$ cat config.mk
export PLATFORM = ihp-sg13g2
export DESIGN_NAME = pq_sort_reg
export DESIGN_NICKNAME = d
export VERILOG_FILES = /design/src/rtl/pq_sort_reg.sv
export SDC_FILE = /design/constraint.sdc
export NUM_CORES = 1
export LEC_CHECK = 0
export ABC_AREA = 1
export ABC_CLOCK_PERIOD_IN_PS = 3800
export BUFFER_PORTS_ARGS = -buffer_cell sg13g2_buf_2
export CORE_MARGIN = 35
export CORE_UTILIZATION = 65
export DETAILED_ROUTE_END_ITERATION = 6
export PLACE_DENSITY_LB_ADDON = 0.25
export SYNTH_ARGS = -nofsm -noshare
export SYNTH_HDL_FRONTEND = slang
export SYNTH_SLANG_ARGS = --single-unit
export TNS_END_PERCENT = 20
$ cat constraint.sdc
create_clock -name clk -period 3.8 [get_ports clk]
set_clock_uncertainty 0.05 [all_clocks]
set_input_delay 0.38 -clock clk [delete_from_list [all_inputs] [get_ports clk]]
set_output_delay 0.38 -clock clk [all_outputs]
set_load 0.02 [all_outputs]
$ cat src/rtl/pq_sort_reg.sv
// Register-based sorted priority queue: slot 0 always holds the minimum key,
// ties leave in arrival order. Enqueue, dequeue, or both in one cycle.
module pq_sort_reg #(
  parameter int KW    = 4,
  parameter int DW    = 8,
  parameter int DEPTH = 8
) (
  input  logic                       clk,
  input  logic                       rst,
  input  logic                       enq,
  input  logic [KW-1:0]              key_in,
  input  logic [DW-1:0]              data_in,
  input  logic                       deq,
  output logic [KW-1:0]              key_out,
  output logic [DW-1:0]              data_out,
  output logic                       empty,
  output logic                       full,
  output logic [$clog2(DEPTH+1)-1:0] count,
  output logic                       ovf,
  output logic                       udf
);

  localparam int CW = $clog2(DEPTH+1);

  logic [DEPTH-1:0][KW-1:0] key_q, key_n, key_dn, key_up;
  logic [DEPTH-1:0][DW-1:0] data_q, data_n, data_dn, data_up;
  logic [DEPTH-1:0]         vld_q, vld_n;
  logic [CW-1:0]            count_q, count_n;
  logic                     ovf_q, udf_q;
  logic [CW-1:0]            pos, ins_at;
  logic                     mode_ins, mode_del, mode_rep;

  assign empty    = (count_q == '0);
  assign full     = (count_q == CW'(DEPTH));
  assign key_out  = key_q[0];
  assign data_out = data_q[0];
  assign count    = count_q;
  assign ovf      = ovf_q;
  assign udf      = udf_q;

  // Whole-array shifts; invalid slots hold zero so zeros shift in.
  assign key_dn  = {key_q[DEPTH-2:0], {KW{1'b0}}};
  assign data_dn = {data_q[DEPTH-2:0], {DW{1'b0}}};
  assign key_up  = {{KW{1'b0}}, key_q[DEPTH-1:1]};
  assign data_up = {{DW{1'b0}}, data_q[DEPTH-1:1]};

  // Entries with key <= key_in stay ahead of the new one (FIFO among ties).
  always_comb begin
    pos = '0;
    for (int i = 0; i < DEPTH; i++) begin
      if (vld_q[i] && (key_q[i] <= key_in)) pos = pos + 1'b1;
    end
  end

  assign mode_ins = enq && ((!deq && !full) || (deq && empty));
  assign mode_del = deq && !enq && !empty;
  assign mode_rep = enq && deq && !empty;
  assign ins_at   = (mode_rep && (pos != '0)) ? pos - 1'b1 : pos;

  // Replace = drop head and insert: slots before the insert point move up,
  // slots after it end up where they started.
  always_comb begin
    key_n   = key_q;
    data_n  = data_q;
    count_n = count_q;
    vld_n   = '0;
    for (int i = 0; i < DEPTH; i++) begin
      if (mode_ins) begin
        if (CW'(i) == ins_at) begin
          key_n[i]  = key_in;
          data_n[i] = data_in;
        end else if (CW'(i) > ins_at) begin
          key_n[i]  = key_dn[i];
          data_n[i] = data_dn[i];
        end
      end else if (mode_del) begin
        key_n[i]  = key_up[i];
        data_n[i] = data_up[i];
      end else if (mode_rep) begin
        if (CW'(i) < ins_at) begin
          key_n[i]  = key_up[i];
          data_n[i] = data_up[i];
        end else if (CW'(i) == ins_at) begin
          key_n[i]  = key_in;
          data_n[i] = data_in;
        end
      end
    end
    if (mode_ins)      count_n = count_q + 1'b1;
    else if (mode_del) count_n = count_q - 1'b1;
    for (int i = 0; i < DEPTH; i++) vld_n[i] = (CW'(i) < count_n);
  end

  always_ff @(posedge clk or posedge rst) begin
    if (rst) begin
      key_q   <= '0;
      data_q  <= '0;
      vld_q   <= '0;
      count_q <= '0;
      ovf_q   <= 1'b0;
      udf_q   <= 1'b0;
    end else begin
      key_q   <= key_n;
      data_q  <= data_n;
      vld_q   <= vld_n;
      count_q <= count_n;
      ovf_q   <= ovf_q | (enq & ~deq & full);
      udf_q   <= udf_q | (deq & empty);
    end
  end

endmodule

# --- Word level (Yosys, flattened, before mapping) ---
# Index checks and enable logic that the tools add are counted.
classes:
  n_eq_ne: 15
  n_mux: 119
  shift: 0
  multipliers: 0
  n_lt_le_gt_ge: 31
  div_mod_pow: 0
  add_sub_neg: 10
  bitwise_logic: 6
  n_reduce_logical: 39
ops:
  columns: ["cell", "n"]
  rows:
  - ["8-bit two-way mux", 54]
  - ["4-bit two-way mux", 64]
  - ["4-bit by 1-bit adder with 4-bit output, second input constant", 8]
  - ["4-bit less-or-equal comparator", 8]
  - ["3-bit by 4-bit less-than comparator with 1-bit output, first input constant", 8]
  - ["4-bit nonzero test", 8]
  - ["3-bit by 1-bit != test with 1-bit output, second input constant", 7]
  - ["3-bit AND reduction", 7]
  - ["3-bit by 4-bit == test with 1-bit output, first input constant", 4]
  - ["3-bit by 4-bit > comparator with 1-bit output, first input constant", 4]
  - ["1-bit logical AND", 16]
  - ["1-bit by 4-bit less-than comparator with 1-bit output, first input constant", 4]
  - ["2-bit by 4-bit less-than comparator with 1-bit output, first input constant", 4]
  - ["2-bit by 4-bit == test with 1-bit output, first input constant", 2]
  - ["2-bit by 4-bit > comparator with 1-bit output, first input constant", 2]
  - ["4-bit logical NOT", 2]
  - ["4-bit by 1-bit subtractor with 4-bit output, second input constant", 2]
  - ["1-bit by 4-bit == test with 1-bit output, first input constant", 1]
  - ["4-bit == test, second input constant", 1]
  - ["1-bit by 4-bit > comparator with 1-bit output, first input constant", 1]
  - ["1-bit logical NOT", 4]
  - ["1-bit bitwise AND", 3]
  - ["3-bit nonzero test", 1]
  - ["1-bit OR", 2]
  - ["3 further kinds", 3]
word_totals:
  ramBits: 0
  mem_bits_ro: 0
  regBits: 110
  memories: 0
  elab_cells: 240
  latch_bits: 0

# --- Longest topological paths before layout ---
# Gate-level depths: netlist of run 1.
logic_depth:
  ltp_word: 26
  ltp_mapped: 34
  mapped_depth_nobuf: 32

# --- Worst setup path before layout of run 1 ---
# OpenSTA, ideal clock, no wires.
synth_path:
  path_type: "in2reg"
  startpoint: "input key_in[1]"
  endpoint: "register key_q (netlist bit key_dn[9])"
  arrival_ns: 2.490
  t_required_ns: 3.633
  path_buffers: 4
  path_slack_ns: 1.143
  setup_time_ns: 0.117
  path_stages: 32
  path_cell_list: "buf_8 > inv_8 > nor2_1 > nor2_2 > nand2_2 > nand2_2 > nand2_1 > nand2b_2 > nand2_2 > nand3_1 > nand2_1 > nand2_1 > nand2_1 > nand2b_1 > nand2_1 > nand2_1 > nand3_1 > nand3_1 > a21oi_2 > nand3_1 > buf_2 > nand2_2 > nand3_1 > buf_8 > nor2_2 > nand2_2 > nand2_2 > nand2_2 > inv_4 > buf_8 > nand2_2 > nand2_1"
synth_via:
  elab_chain_len: 25
  elab_cells_between_ends: 47
  classes_between: "add/sub (8); order compare (10); eq/ne (2); mux (15); reduce/logical (12)"
synth_lines:
  columns: ["item", "line_no", "text"]
  rows:
  - ["start, declared", "11", "input logic [KW-1:0] key_in,"]
  - ["branches (longest 25 deep; another with 4-bit less-or-equal comparator)", null, null]
  - ["end signal, assigned", "103", "key_q <= key_n;"]
  - ["end, declared", "25", "logic [DEPTH-1:0][KW-1:0] key_q, key_n, key_dn, key_up;"]
# Several ways; the timed one is not identified. The select of a mux whose other input is x is not followed.
# A chain may end at the register's enable or synchronous reset.

# --- Worst setup path in the final report of run 1 ---
layout_path:
  startpoint: "input key_in[2]"
  endpoint: "register data_q (netlist bit data_dn[23])"
layout_via:
  elab_chain_len: 25
  elab_cells_between_ends: 46
  classes_between: "add/sub (8); order compare (10); eq/ne (2); mux (14); reduce/logical (12)"
layout_lines:
  columns: ["item", "line_no", "text"]
  rows:
  - ["4-bit less-or-equal comparator", "51", "if (vld_q[i] && (key_q[i] <= key_in)) pos = pos + 1'b1;"]
  - ["1-bit logical AND", "51", null]
  - ["1-bit two-way mux", "51", null]
  - ["4-bit by 1-bit adder with 4-bit output", "51", null]
  - ["4-bit two-way mux", "51", null]
  - ["4-bit by 1-bit adder with 4-bit output", "51", null]
  - ["4-bit two-way mux", "51", null]
  - ["4-bit by 1-bit adder with 4-bit output", "51", null]
  - ["[8 not listed]", null, null]
  - ["4-bit two-way mux *", "51", null]
  - ["branches (longest 2 deep; another with 4-bit by 1-bit subtractor with 4-bit output)", null, null]
  - ["4-bit two-way mux *", "58", "assign ins_at = (mode_rep && (pos != '0)) ? pos - 1'b1 : pos;"]
  - ["1-bit by 4-bit less-than comparator with 1-bit output", "80", "if (CW'(i) < ins_at) begin"]
  - ["8-bit two-way mux", "80", null]
  - ["8-bit two-way mux", "79", "end else if (mode_rep) begin"]
  - ["8-bit two-way mux", "76", "end else if (mode_del) begin"]
  - ["8-bit two-way mux", "68", "if (mode_ins) begin"]
  - ["end signal, assigned", "104", "data_q <= data_n;"]
  - ["end, declared", "26", "logic [DEPTH-1:0][DW-1:0] data_q, data_n, data_dn, data_up;"]
# Every way passes the cells marked *. The select of a mux whose other input is x is not followed.

==> results of run 1 <==
## cell usage in the layout, fill, tap and decap left out, types with 16 or more instances in the layout
master,count
sg13g2_nor2_2,16
sg13g2_buf_16,16
sg13g2_nor2b_1,20
sg13g2_nor2_1,79
sg13g2_nand2_1,519
sg13g2_a21oi_1,66
sg13g2_nand3_1,237
sg13g2_inv_1,58
sg13g2_dfrbpq_1,109
sg13g2_nand2_2,31
sg13g2_buf_2,36
sg13g2_buf_1,159
sg13g2_nor3_1,26
sg13g2_o21ai_1,66
sg13g2_nand2b_1,19
## Yosys cell counts (all sizes together)
cell and number:
nand2 550, nand3 237, buf 125, dfrbpq 109
nor2 95, a21oi 71, o21ai 66, inv 63
nor2b 30, nor3 26, nand2b 20, a22oi 8
nand4 8, xnor2 3, xor2 3, a21o 1
a221oi 1, and2 1, or2 1
## area by class of cell
type                       instances  area [um2]  share of cell area (%)
multi-input combinational       1121        9310                    53.9
sequential                       109        5340                    30.9
timing repair buffer             195        1480                    8.57
clock buffer                      17         749                    4.34
inverter                          63         383                    2.22
clock inverter                     3        16.3                  0.0945
## sequential cells by signal, summed over array words and instances, names as in the netlist
name	flops
count	4
vld_q	7
udf	1
ovf	1
data_q	8
key_q	4
key_out	4
data_out	8
data_dn	48
key_dn	24
## per-layer routing
metal	share of wire, %	vias to the layer above
Metal5	0.20	-
Metal4	8.1	9
Metal3	44	471
Metal2	48	4184
Metal1	-	4817
## cell families after synthesis
family | Yosys count
compound gates | 147
xor+xnor | 6
buf+inv | 188
flops | 109
simple gates | 968
## stage by stage
stage / cell area [um2] / utilization, % / setup slack [ps] / std cells
finish: 17300 / 72.6 / 385 / 1508
global route: 17300 / 72.6 / 104 / 1508
detailed placement: 16500 / 69.4 / 178 / 1488
floorplan: 16200 / - / 1140 / 1418
global placement: 16500 / 69.4 / 417 / 1488
CTS: 17300 / 72.6 / 508 / 1508
## final timing paths
kind,startpoint,to,slack [ps],cells after the start
max,key_in[2],data_dn[23],390,28
min,ovf,ovf,230,1
max reg2reg,key_dn[10],data_dn[23],440,28
min reg2reg,ovf,ovf,230,1
max in group asynchronous,rst,vld_q[6],2400,6
min in group asynchronous,rst,data_dn[44],310,2
## worst max-delay path: cells and delay by family
family                 cells  cell delay [ps]
buffers and inverters      6              860
and+or+nand+nor           19             1960
AOI/OAI and AO/OA          3              330
==> results.txt, run 1 <==
----------------------------------------------------
[Run status]
  Outcome ... finished, violations left
  Failing checks ... max-fanout violations

[Clocking]
  CTS tree ... built
  Post-CTS Setup Inserts ... 0
  Post-CTS sizing ... 0
  Clock Sink Count ... 109
  Clk slew on worst S/H paths ... 30 ps
  Max Root-Sink Buffers ... 2
  H-tree lvl count ... 4
  Clock network latency to the later pin of the worst-skew pair ... 300 ps
  TritonCTS Buffers ... 17
  Clock Tree Root ... sg13g2_buf_8
  Number of buffers inserted by hold repair at cts ... 0

[Worst setup path]
  CP Max Fanout ... 8
  Critical Path Most Common Cell ... sg13g2_nand2_1
  Critical Path Sink Type ... register
  Critical path data arrival time ... 3550 ps
  CP max stage delay ... 230 ps
  Critical path data required time ... 3930 ps
  Crit path kind ... in -> reg
  Critical path's slowest cell ... sg13g2_nand3_1
  Critical Path Start Type ... input pin

[Routing]
  Wire length on Metal3 ... 15200 um
  Wl on Metal2 ... 16800 um
  Detailed-route via count ... 9481
  Final Routed Wirelength ... 34900 um
  Vias per Instance ... 6.29
  Number of search-and-repair iterations in the first detailed-routing pass ... 4
  Metal4 Wirelength ... 2830 um
  DR iter-0 viols ... 697
  Antenna Violating Nets Remaining ... 0
  DRC violations left ... 0
  Average detailed-routed wire length per instance ... 23.2 um

[Floorplan]
  FP Rows ... 40
  Die boundary height ... 228 um
  Total I/O pin count ... 36
  Number of tap cells inserted ... 0
  Die width ... 228 um
  Area inside the core boundary ... 23800 um2
  Starting density of the core ... 67.9%
  Die area ... 51800 um2

[GRT]
  Number of global-route vias before repair ... 8788
  Antenna violations before repair ... 0
  Busiest grt layer ... Metal2
  Congestion Overflow GR ... 0
  GRT Total Usage ... 8.79%
  Metal2 Use GR ... 21.9%
  Pin count of the biggest net entering global routing ... 17
  Metal4 global-route usage ... 0.133%
  First-pass GRT wire length ... 55100 um
  GR Layer Usage Metal3 ... 14.0%

[Logic synthesis]
  Compound-Gate Fraction of Synth Area ... 8.57%
  Synth Area per Inst ... 11.4 um2
  Area of the mapped netlist ... 16200 um2
  Synthesized-area fraction occupied by and/or/nand/nor cells ... 48.5%
  Xor/xnor share of the synthesized area ... 0.539%
  Share of the yosys chip area belonging to registers ... 33.1%
  Total of warnings raised by yosys ... 1
  Main combinational cell family by area after synthesis ... simple AND/OR/NAND/NOR gates
  Synthesized netlist net count ... 1434
  Cell count after synthesis ... 1418
  Largest cells by area after synthesis ... sg13g2_dfrbpq_1 33%, sg13g2_nand2_1 23%, sg13g2_nand3_1 13%
  Count of different cell masters after synthesis ... 31
  Cell taking the most area after synthesis ... sg13g2_dfrbpq_1
  Fraction of synthesized cell area taken by the top area cell type ... 33.1%
  Number of storage elements in the synthesis netlist ... 109
  Multiplexer fraction of the synthesized cell area ... 0%

[STA]
  Final setup fails ... 0
  Total count of hold-check failures in the final report ... 0
  Relative slew slack ... 77.4%
  Max frequency ... 0.293 GHz
  RSZ-0062 raised after global routing ... false
  Number of max-fanout violations in the final report ... 1
  Final Critical Period ... 3410 ps
  Transition time at the pin with the least slew margin ... 568 ps
  Hold WS ... 232 ps
  Final number of max-transition violations ... 0
  Share of the clock period used by the worst path after layout ... 89.9%
  Final TNS setup ... 0 ps

[Placed design]
  HPWL after detailed placement ... 28100 um
  GPL Wtd Cong ... 0.507
  Buffers on Ports ... 35

[Layout]
  Final #Nets ... 1523
  P&R area growth vs syn ... 6.95%
  Layout filler cell count ... 1205
  Fraction of layout cells with a size suffix above 1 ... 8.22%
  Antenna cells ... 0

[Hold path]
  Worst hold-check path type ... reg -> reg

[Flow run]
  Count of max-cap constraint violations ... 0

----------------------------------------------------
Power of run 1 is left out: the tool's default activity adds up to more than one toggle a clock period on the data nets, which glitch-free logic cannot reach.
==> run 2: changes to the inputs <==
--- a/config.mk
+++ b/config.mk
@@ -8,7 +8,8 @@
 export ABC_AREA = 1
 export ABC_CLOCK_PERIOD_IN_PS = 3800
 export BUFFER_PORTS_ARGS = -buffer_cell sg13g2_buf_2
-export CORE_MARGIN = 35
+export CORE_ASPECT_RATIO = 1.5
+export CORE_MARGIN = 20
 export CORE_UTILIZATION = 65
 export DETAILED_ROUTE_END_ITERATION = 6
 export PLACE_DENSITY_LB_ADDON = 0.25
==> run 2 against run 1 <==
Against the previous run:
- the flow still finishes with violations (max-fanout violations)
- flip-flop and latch count did not move
- worst setup slack better by 31 ps
- non-clock buffer count down 12
- hold slack barely moved
- cell area shrank 0.40%
- cell count decreased by 0.80%
- wire length shrank 0.13%
- via count up 0.39%
- utilization is 1.5 points lower
- critical path type unchanged
- critical endpoint is now data_dn[22]
- largest cell class unchanged
==> results.txt, run 2 (synthesized netlist as in run 1, its figures left out) <==
----------------------------------------------------
[Worst setup path]
  Critical Path Start Type ... input pin (unchanged)
  CP max stage delay ... 230 ps (about the same)
  Crit path kind ... in -> reg (unchanged)
  Critical Path Sink Type ... register (unchanged)
  CP Max Fanout ... 8 (unchanged)
  Terminus of the critical flop-to-flop path ... data_dn[22] (was data_dn[23])
  Critical path launch point ... key_in[2] (unchanged)
  Worst R2R Path Depth ... 26 (was 28)
  Critical path data arrival time ... 3510 ps (was 3550 ps)
  Register-to-register path setup slack ... 510 ps (was 440 ps)
  Critical path's slowest cell ... sg13g2_buf_1 (was sg13g2_nand3_1)
  Startpoint of the worst-slack reg-to-reg timing path ... key_dn[9] (was key_dn[10])
  Critical path data required time ... 3930 ps (about the same)
  Critical Path Most Common Cell ... sg13g2_nand2_2 (was sg13g2_nand2_1)

[Hold path]
  Worst hold-check path type ... reg -> reg (unchanged)
  Beginning of the worst hold path ... udf (was ovf)
  Hold Crit Depth ... 2 (was 1)
  Hold endpoint ... udf (was ovf)

[Floorplan]
  FP Rows ... 50 (was 40)
  Die boundary height ... 233 um (was 228 um)
  Starting density of the core ... 66.7% (was 67.9%)
  Number of tap cells inserted ... 0 (unchanged)
  Total I/O pin count ... 36 (unchanged)
  Area inside the core boundary ... 24200 um2 (was 23800 um2)
  Die area ... 39300 um2 (was 51800 um2)
  Die width ... 169 um (was 228 um)

[Layout]
  P&R area growth vs syn ... 6.53% (was 6.95%)
  Commonest non-fill, non-tap cell in the layout ... sg13g2_nand2_1 (unchanged)
  Fraction of layout cells with a size suffix above 1 ... 8.56% (was 8.22%)
  Final #Nets ... 1511 (was 1523)
  Max reg flops ... 48 (unchanged)
  Most frequent cells in the layout ... 519 x sg13g2_nand2_1, 237 x sg13g2_nand3_1, 143 x sg13g2_buf_1 (was 519 x sg13g2_nand2_1, 237 x sg13g2_nand3_1, 159 x sg13g2_buf_1)
  Antenna cells ... 0 (unchanged)

[STA]
  Final TNS setup ... 0 ps (unchanged)
  Total count of hold-check failures in the final report ... 0 (unchanged)
  Number of max-fanout violations in the final report ... 1 (unchanged)
  Transition time at the pin with the least slew margin ... 402 ps (was 568 ps)
  Final setup fails ... 0 (unchanged)
  Worst Setup Slack, final ... 417 ps (was 385 ps)
  Max frequency ... 0.296 GHz (was 0.293 GHz)
  Final number of max-transition violations ... 0 (unchanged)
  Final Critical Period ... 3380 ps (was 3410 ps)
  Hold WS ... 232 ps (about the same)
  Relative slew slack ... 84.0% (was 77.4%)
  Share of the clock period used by the worst path after layout ... 89.0% (was 89.9%)
  RSZ-0062 raised after global routing ... false (unchanged)

[GRT]
  First-pass GRT wire length ... 55600 um (was 55100 um)
  Antenna violations before repair ... 0 (unchanged)
  Pin count of the biggest net entering global routing ... 17 (unchanged)
  Number of global-route vias before repair ... 8533 (was 8788)
  Congestion Overflow GR ... 0 (unchanged)
  GRT Total Usage ... 12.0% (was 8.79%)

[Clocking]
  Clock Tree Root ... sg13g2_buf_8 (unchanged)
  Clock Sink Count ... 109 (unchanged)
  CTS tree ... built (unchanged)
  H-tree lvl count ... 4 (unchanged)
  Clock network latency to the later pin of the worst-skew pair ... 300 ps (about the same)
  TritonCTS Buffers ... 17 (unchanged)
  Number of buffers inserted by hold repair at cts ... 0 (unchanged)
  Clk slew on worst S/H paths ... 30 ps (about the same)
  Max Root-Sink Buffers ... 2 (unchanged)
  Post-CTS Setup Inserts ... 0 (unchanged)
  Post-CTS sizing ... 0 (unchanged)

[Routing]
  Final Routed Wirelength ... 34900 um (about the same)
  Antenna Violating Nets Remaining ... 0 (unchanged)
  Number of search-and-repair iterations in the first detailed-routing pass ... 5 (was 4)
  DRC violations left ... 0 (unchanged)
  Vias per Instance ... 6.36 (was 6.29)
  Average detailed-routed wire length per instance ... 23.3 um (was 23.2 um)
  DR iter-0 viols ... 842 (was 697)
  Detailed-route via count ... 9518 (was 9481)

[Placed design]
  GPL Wtd Cong ... 0.499 (was 0.507)
  HPWL after detailed placement ... 27600 um (was 28100 um)
  Setup Slack @ Placement ... 206 ps (was 178 ps)
  Buffers on Ports ... 35 (unchanged)

[Run status]
  Failing checks ... max-fanout violations (unchanged)
  Outcome ... finished, violations left (unchanged)

[Flow run]
  Count of max-cap constraint violations ... 0 (unchanged)

----------------------------------------------------
run 2: changes by cell type in the layout (fill, tap and decap cells not counted), sizes merged:
cell  before  now
buf      212  200
run 2: critical path, delay by kind of cell:
family	cells	cell delay [ps]
AO/OA/AOI/OAI	1	130
buffers and inverters	6	770
AND/OR/NAND/NOR	23	2220
run 2: per-stage QoR:
step	instances	instance area, um2	util (%)
2_1_floorplan	1418	16200	-
3_3_place_gp	1476	16400	67.9
3_5_place_dp	1476	16400	67.9
4_1_cts	1496	17200	71.0
5_1_grt	1496	17200	71.0
6_report	1496	17200	71.0
run 2: area by class of cell:
| cell class | instances | area (um2) |
|---|---|---|
| Clock buffer | 17 | 749 |
| Multi-Input combinational cell | 1121 | 9310 |
| Sequential cell | 109 | 5340 |
| Clock inverter | 3 | 16.3 |
| Timing Repair Buffer | 183 | 1410 |
| Inverter | 63 | 383 |
| Fill cell | 1300 | 7010 |
run 2: worst max-delay path by stage:
stage | end | cells after the start
CTS | data_dn[21] | 29
finish | data_dn[22] | 30
detailed placement | data_dn[23] | 29
global route | data_dn[43] | 28
floorplan | key_dn[9] | 32
global placement | data_dn[41] | 31
run 2: per-layer routing:
| metal | wire length, um | up-vias | GRT usage [%] |
|---|---|---|---|
| Metal1 | - | 4800 | - |
| Metal2 | 18400 | 4197 | 33.4 |
| Metal3 | 13400 | 508 | 16.4 |
| Metal4 | 3060 | 13 | 0.207 |
| Metal5 | 60 | - | 0 |
Power of run 2 is left out for the same reason.
==> run 3: changes to the inputs <==
--- a/config.mk
+++ b/config.mk
@@ -6,11 +6,11 @@
 export NUM_CORES = 1
 export LEC_CHECK = 0
 export ABC_AREA = 1
-export ABC_CLOCK_PERIOD_IN_PS = 3800
+export ABC_CLOCK_PERIOD_IN_PS = 3000
 export BUFFER_PORTS_ARGS = -buffer_cell sg13g2_buf_2
 export CORE_ASPECT_RATIO = 1.5
 export CORE_MARGIN = 20
-export CORE_UTILIZATION = 65
+export CORE_UTILIZATION = 57
 export DETAILED_ROUTE_END_ITERATION = 6
 export PLACE_DENSITY_LB_ADDON = 0.25
 export SYNTH_ARGS = -nofsm -noshare
==> constraint.sdc (replaced) <==
create_clock -name clk -period 3 [get_ports clk]
set_clock_uncertainty 0.05 [all_clocks]
set_input_delay 0.6 -clock clk [delete_from_list [all_inputs] [get_ports clk]]
set_output_delay 0.6 -clock clk [all_outputs]
set_load 0.02 [all_outputs]
==> run 3 against run 2 <==
Against the previous run:
- the run still ends with max-fanout violations unresolved
- critical path depth is 3 lower
- count of clock-buffer cells in the layout unchanged
- die area grew 11%
- sequential share of layout area fell by 3.5 points
- flip-flop and latch count did not move
- first-iteration DRC count is 6.7% higher
==> results.txt, run 3 (synthesized netlist as in run 1, its figures left out) <==
----------------------------------------------------
[Layout]
  Most frequent cells in the layout ... 470 x sg13g2_nand2_1, 237 x sg13g2_nand3_1, 189 x sg13g2_buf_1 (was 519 x sg13g2_nand2_1, 237 x sg13g2_nand3_1, 143 x sg13g2_buf_1)
  Max reg flops ... 48 (unchanged)
  Final #Nets ... 1651 (was 1511)
  Post-route cell area ... 19400 um2 (was 17200 um2)
  Antenna cells ... 0 (unchanged)
  Commonest non-fill, non-tap cell in the layout ... sg13g2_nand2_1 (unchanged)
  Layout filler cell count ... 1437 (was 1300)
  P&R area growth vs syn ... 19.9% (was 6.53%)
  Final cell count without fillers ... 1636 (was 1496)
  Fraction of layout cells with a size suffix above 1 ... 18.6% (was 8.56%)

[Routing]
  Vias per Instance ... 6.15 (was 6.36)
  Detailed-route via count ... 10.1k (was 9518)
  Final Routed Wirelength ... 38200 um (was 34900 um)
  DRC violations left ... 0 (unchanged)
  DR iter-0 viols ... 898 (was 842)
  Antenna Violating Nets Remaining ... 0 (unchanged)
  Average detailed-routed wire length per instance ... 23.4 um (was 23.3 um)
  Number of search-and-repair iterations in the first detailed-routing pass ... 5 (unchanged)

[STA]
  RSZ-0062 raised after global routing ... true (was false)
  Final setup fails ... 0 (unchanged)
  Hold WS ... 229 ps (was 232 ps)
  Final number of max-transition violations ... 0 (unchanged)
  Transition time at the pin with the least slew margin ... 373 ps (was 402 ps)
  Share of the clock period used by the worst path after layout ... 99.2%
  Total count of hold-check failures in the final report ... 0 (unchanged)
  Relative slew slack ... 85.1% (was 84.0%)
  Number of max-fanout violations in the final report ... 1 (unchanged)
  Max frequency ... 0.336 GHz
  Final Critical Period ... 2980 ps

[Placed design]
  GPL Wtd Cong ... 0.471 (was 0.499)
  HPWL after detailed placement ... 29900 um (was 27600 um)
  Dpl cells ... 1595 (was 1476)
  Area of placed instances ... 17800 um2 (was 16400 um2)
  Buffers on Ports ... 35 (unchanged)

[GRT]
  Congestion Overflow GR ... 0 (unchanged)
  Antenna violations before repair ... 0 (unchanged)
  GRT Total Usage ... 11.4% (was 12.0%)
  Number of global-route vias before repair ... 8863 (was 8533)
  Pin count of the biggest net entering global routing ... 17 (unchanged)
  First-pass GRT wire length ... 58300 um (was 55600 um)

[Worst setup path]
  Critical Path Start Type ... input pin (unchanged)
  CP max stage delay ... 170 ps (was 230 ps)
  Crit path kind ... in -> reg (unchanged)
  CP Max Fanout ... 5 (was 8)
  Critical Path Most Common Cell ... sg13g2_nand3_1 (was sg13g2_nand2_2)
  Critical path data required time ... 3130 ps (was 3930 ps)
  Critical Path Sink Type ... register (unchanged)
  Critical path's slowest cell ... sg13g2_nand3_1 (was sg13g2_buf_1)
  Critical path data arrival time ... 3100 ps (was 3510 ps)

[Floorplan]
  Die area ... 43700 um2 (was 39300 um2)
  Die width ... 177 um (was 169 um)
  Die boundary height ... 246 um (was 233 um)
  Area inside the core boundary ... 27500 um2 (was 24200 um2)
  Number of tap cells inserted ... 0 (unchanged)
  Starting density of the core ... 58.7% (was 66.7%)
  FP Rows ... 53 (was 50)
  Total I/O pin count ... 36 (unchanged)

[Clocking]
  TritonCTS Buffers ... 17 (unchanged)
  Clock network latency to the later pin of the worst-skew pair ... 300 ps (about the same)
  Clk slew on worst S/H paths ... 30 ps (about the same)
  Max Root-Sink Buffers ... 2 (unchanged)
  CTS tree ... built (unchanged)
  H-tree lvl count ... 4 (unchanged)
  Clock Tree Root ... sg13g2_buf_8 (unchanged)
  Clock Sink Count ... 109 (unchanged)
  Number of buffers inserted by hold repair at cts ... 0 (unchanged)

[Flow run]
  Count of max-cap constraint violations ... 0 (unchanged)

[Run status]
  Failing checks ... max-fanout violations (unchanged)
  Outcome ... finished, violations left (unchanged)

[Hold path]
  Worst hold-check path type ... reg -> reg (unchanged)

----------------------------------------------------
## run 3: cell types whose count changed in the layout (fill, tap and decap cells not counted), sizes merged
cell / change
buf: +140
## run 3: final cells by class
class	count	area, um2	area share [%]
Inverter	63	399	2.06
Sequential cell	109	5340	27.6
Clock buffer	17	749	3.87
Clock inverter	3	16.3	0.0843
Multi-Input combinational cell	1121	9620	49.7
Timing Repair Buffer	323	3250	16.8
## run 3: worst paths after layout
check	startpoint	endpoint	slack (ps)	cells after the start
hold reg to reg	ovf	ovf	230	1
setup reg to reg	key_dn[14]	key_dn[16]	110	26
setup / recovery	key_in[2]	key_dn[16]	20	27
hold / removal	ovf	ovf	230	1
max in group asynchronous	rst	data_dn[53]	1560	5
min in group asynchronous	rst	data_q[60]	830	3
## run 3: metal layers
layer	vias up	wire length, um	track usage, %
Metal5	-	13	0
Metal4	4	3790	0.285
Metal3	583	14200	15.5
Metal2	4379	20200	31.3
Metal1	5092	-	-
## run 3: per-stage QoR
| step | TNS [ps] | util [%] | setup WS (ps) |
|---|---|---|---|
| after floorplan | 0 | - | 123 |
| after global placement | -14040 | 64.6 | -203 |
| after detailed placement | -26350 | 64.6 | -342 |
| after CTS | -7.02 | 67.4 | -7.02 |
| after global routing | -13100 | 70.4 | -204 |
| final | 0 | 70.4 | 23.4 |
## run 3: what timing repair did
| action | CTS | global route |
|---|---|---|
| pin swaps | 2 | 66 |
| gates cloned | 0 | 0 |
| setup endpoints to repair | 3 | 96 |
| resized for setup | 2 | 134 |
| setup buffers | 0 | 23 |
## run 3: worst max-delay path, delay by kind of cell
family                 cells  cell delay, ps
buffers and inverters      8             620
AOI/OAI and AO/OA          3             290
and+or+nand+nor           16            1620
Power of run 3 is left out for the same reason.
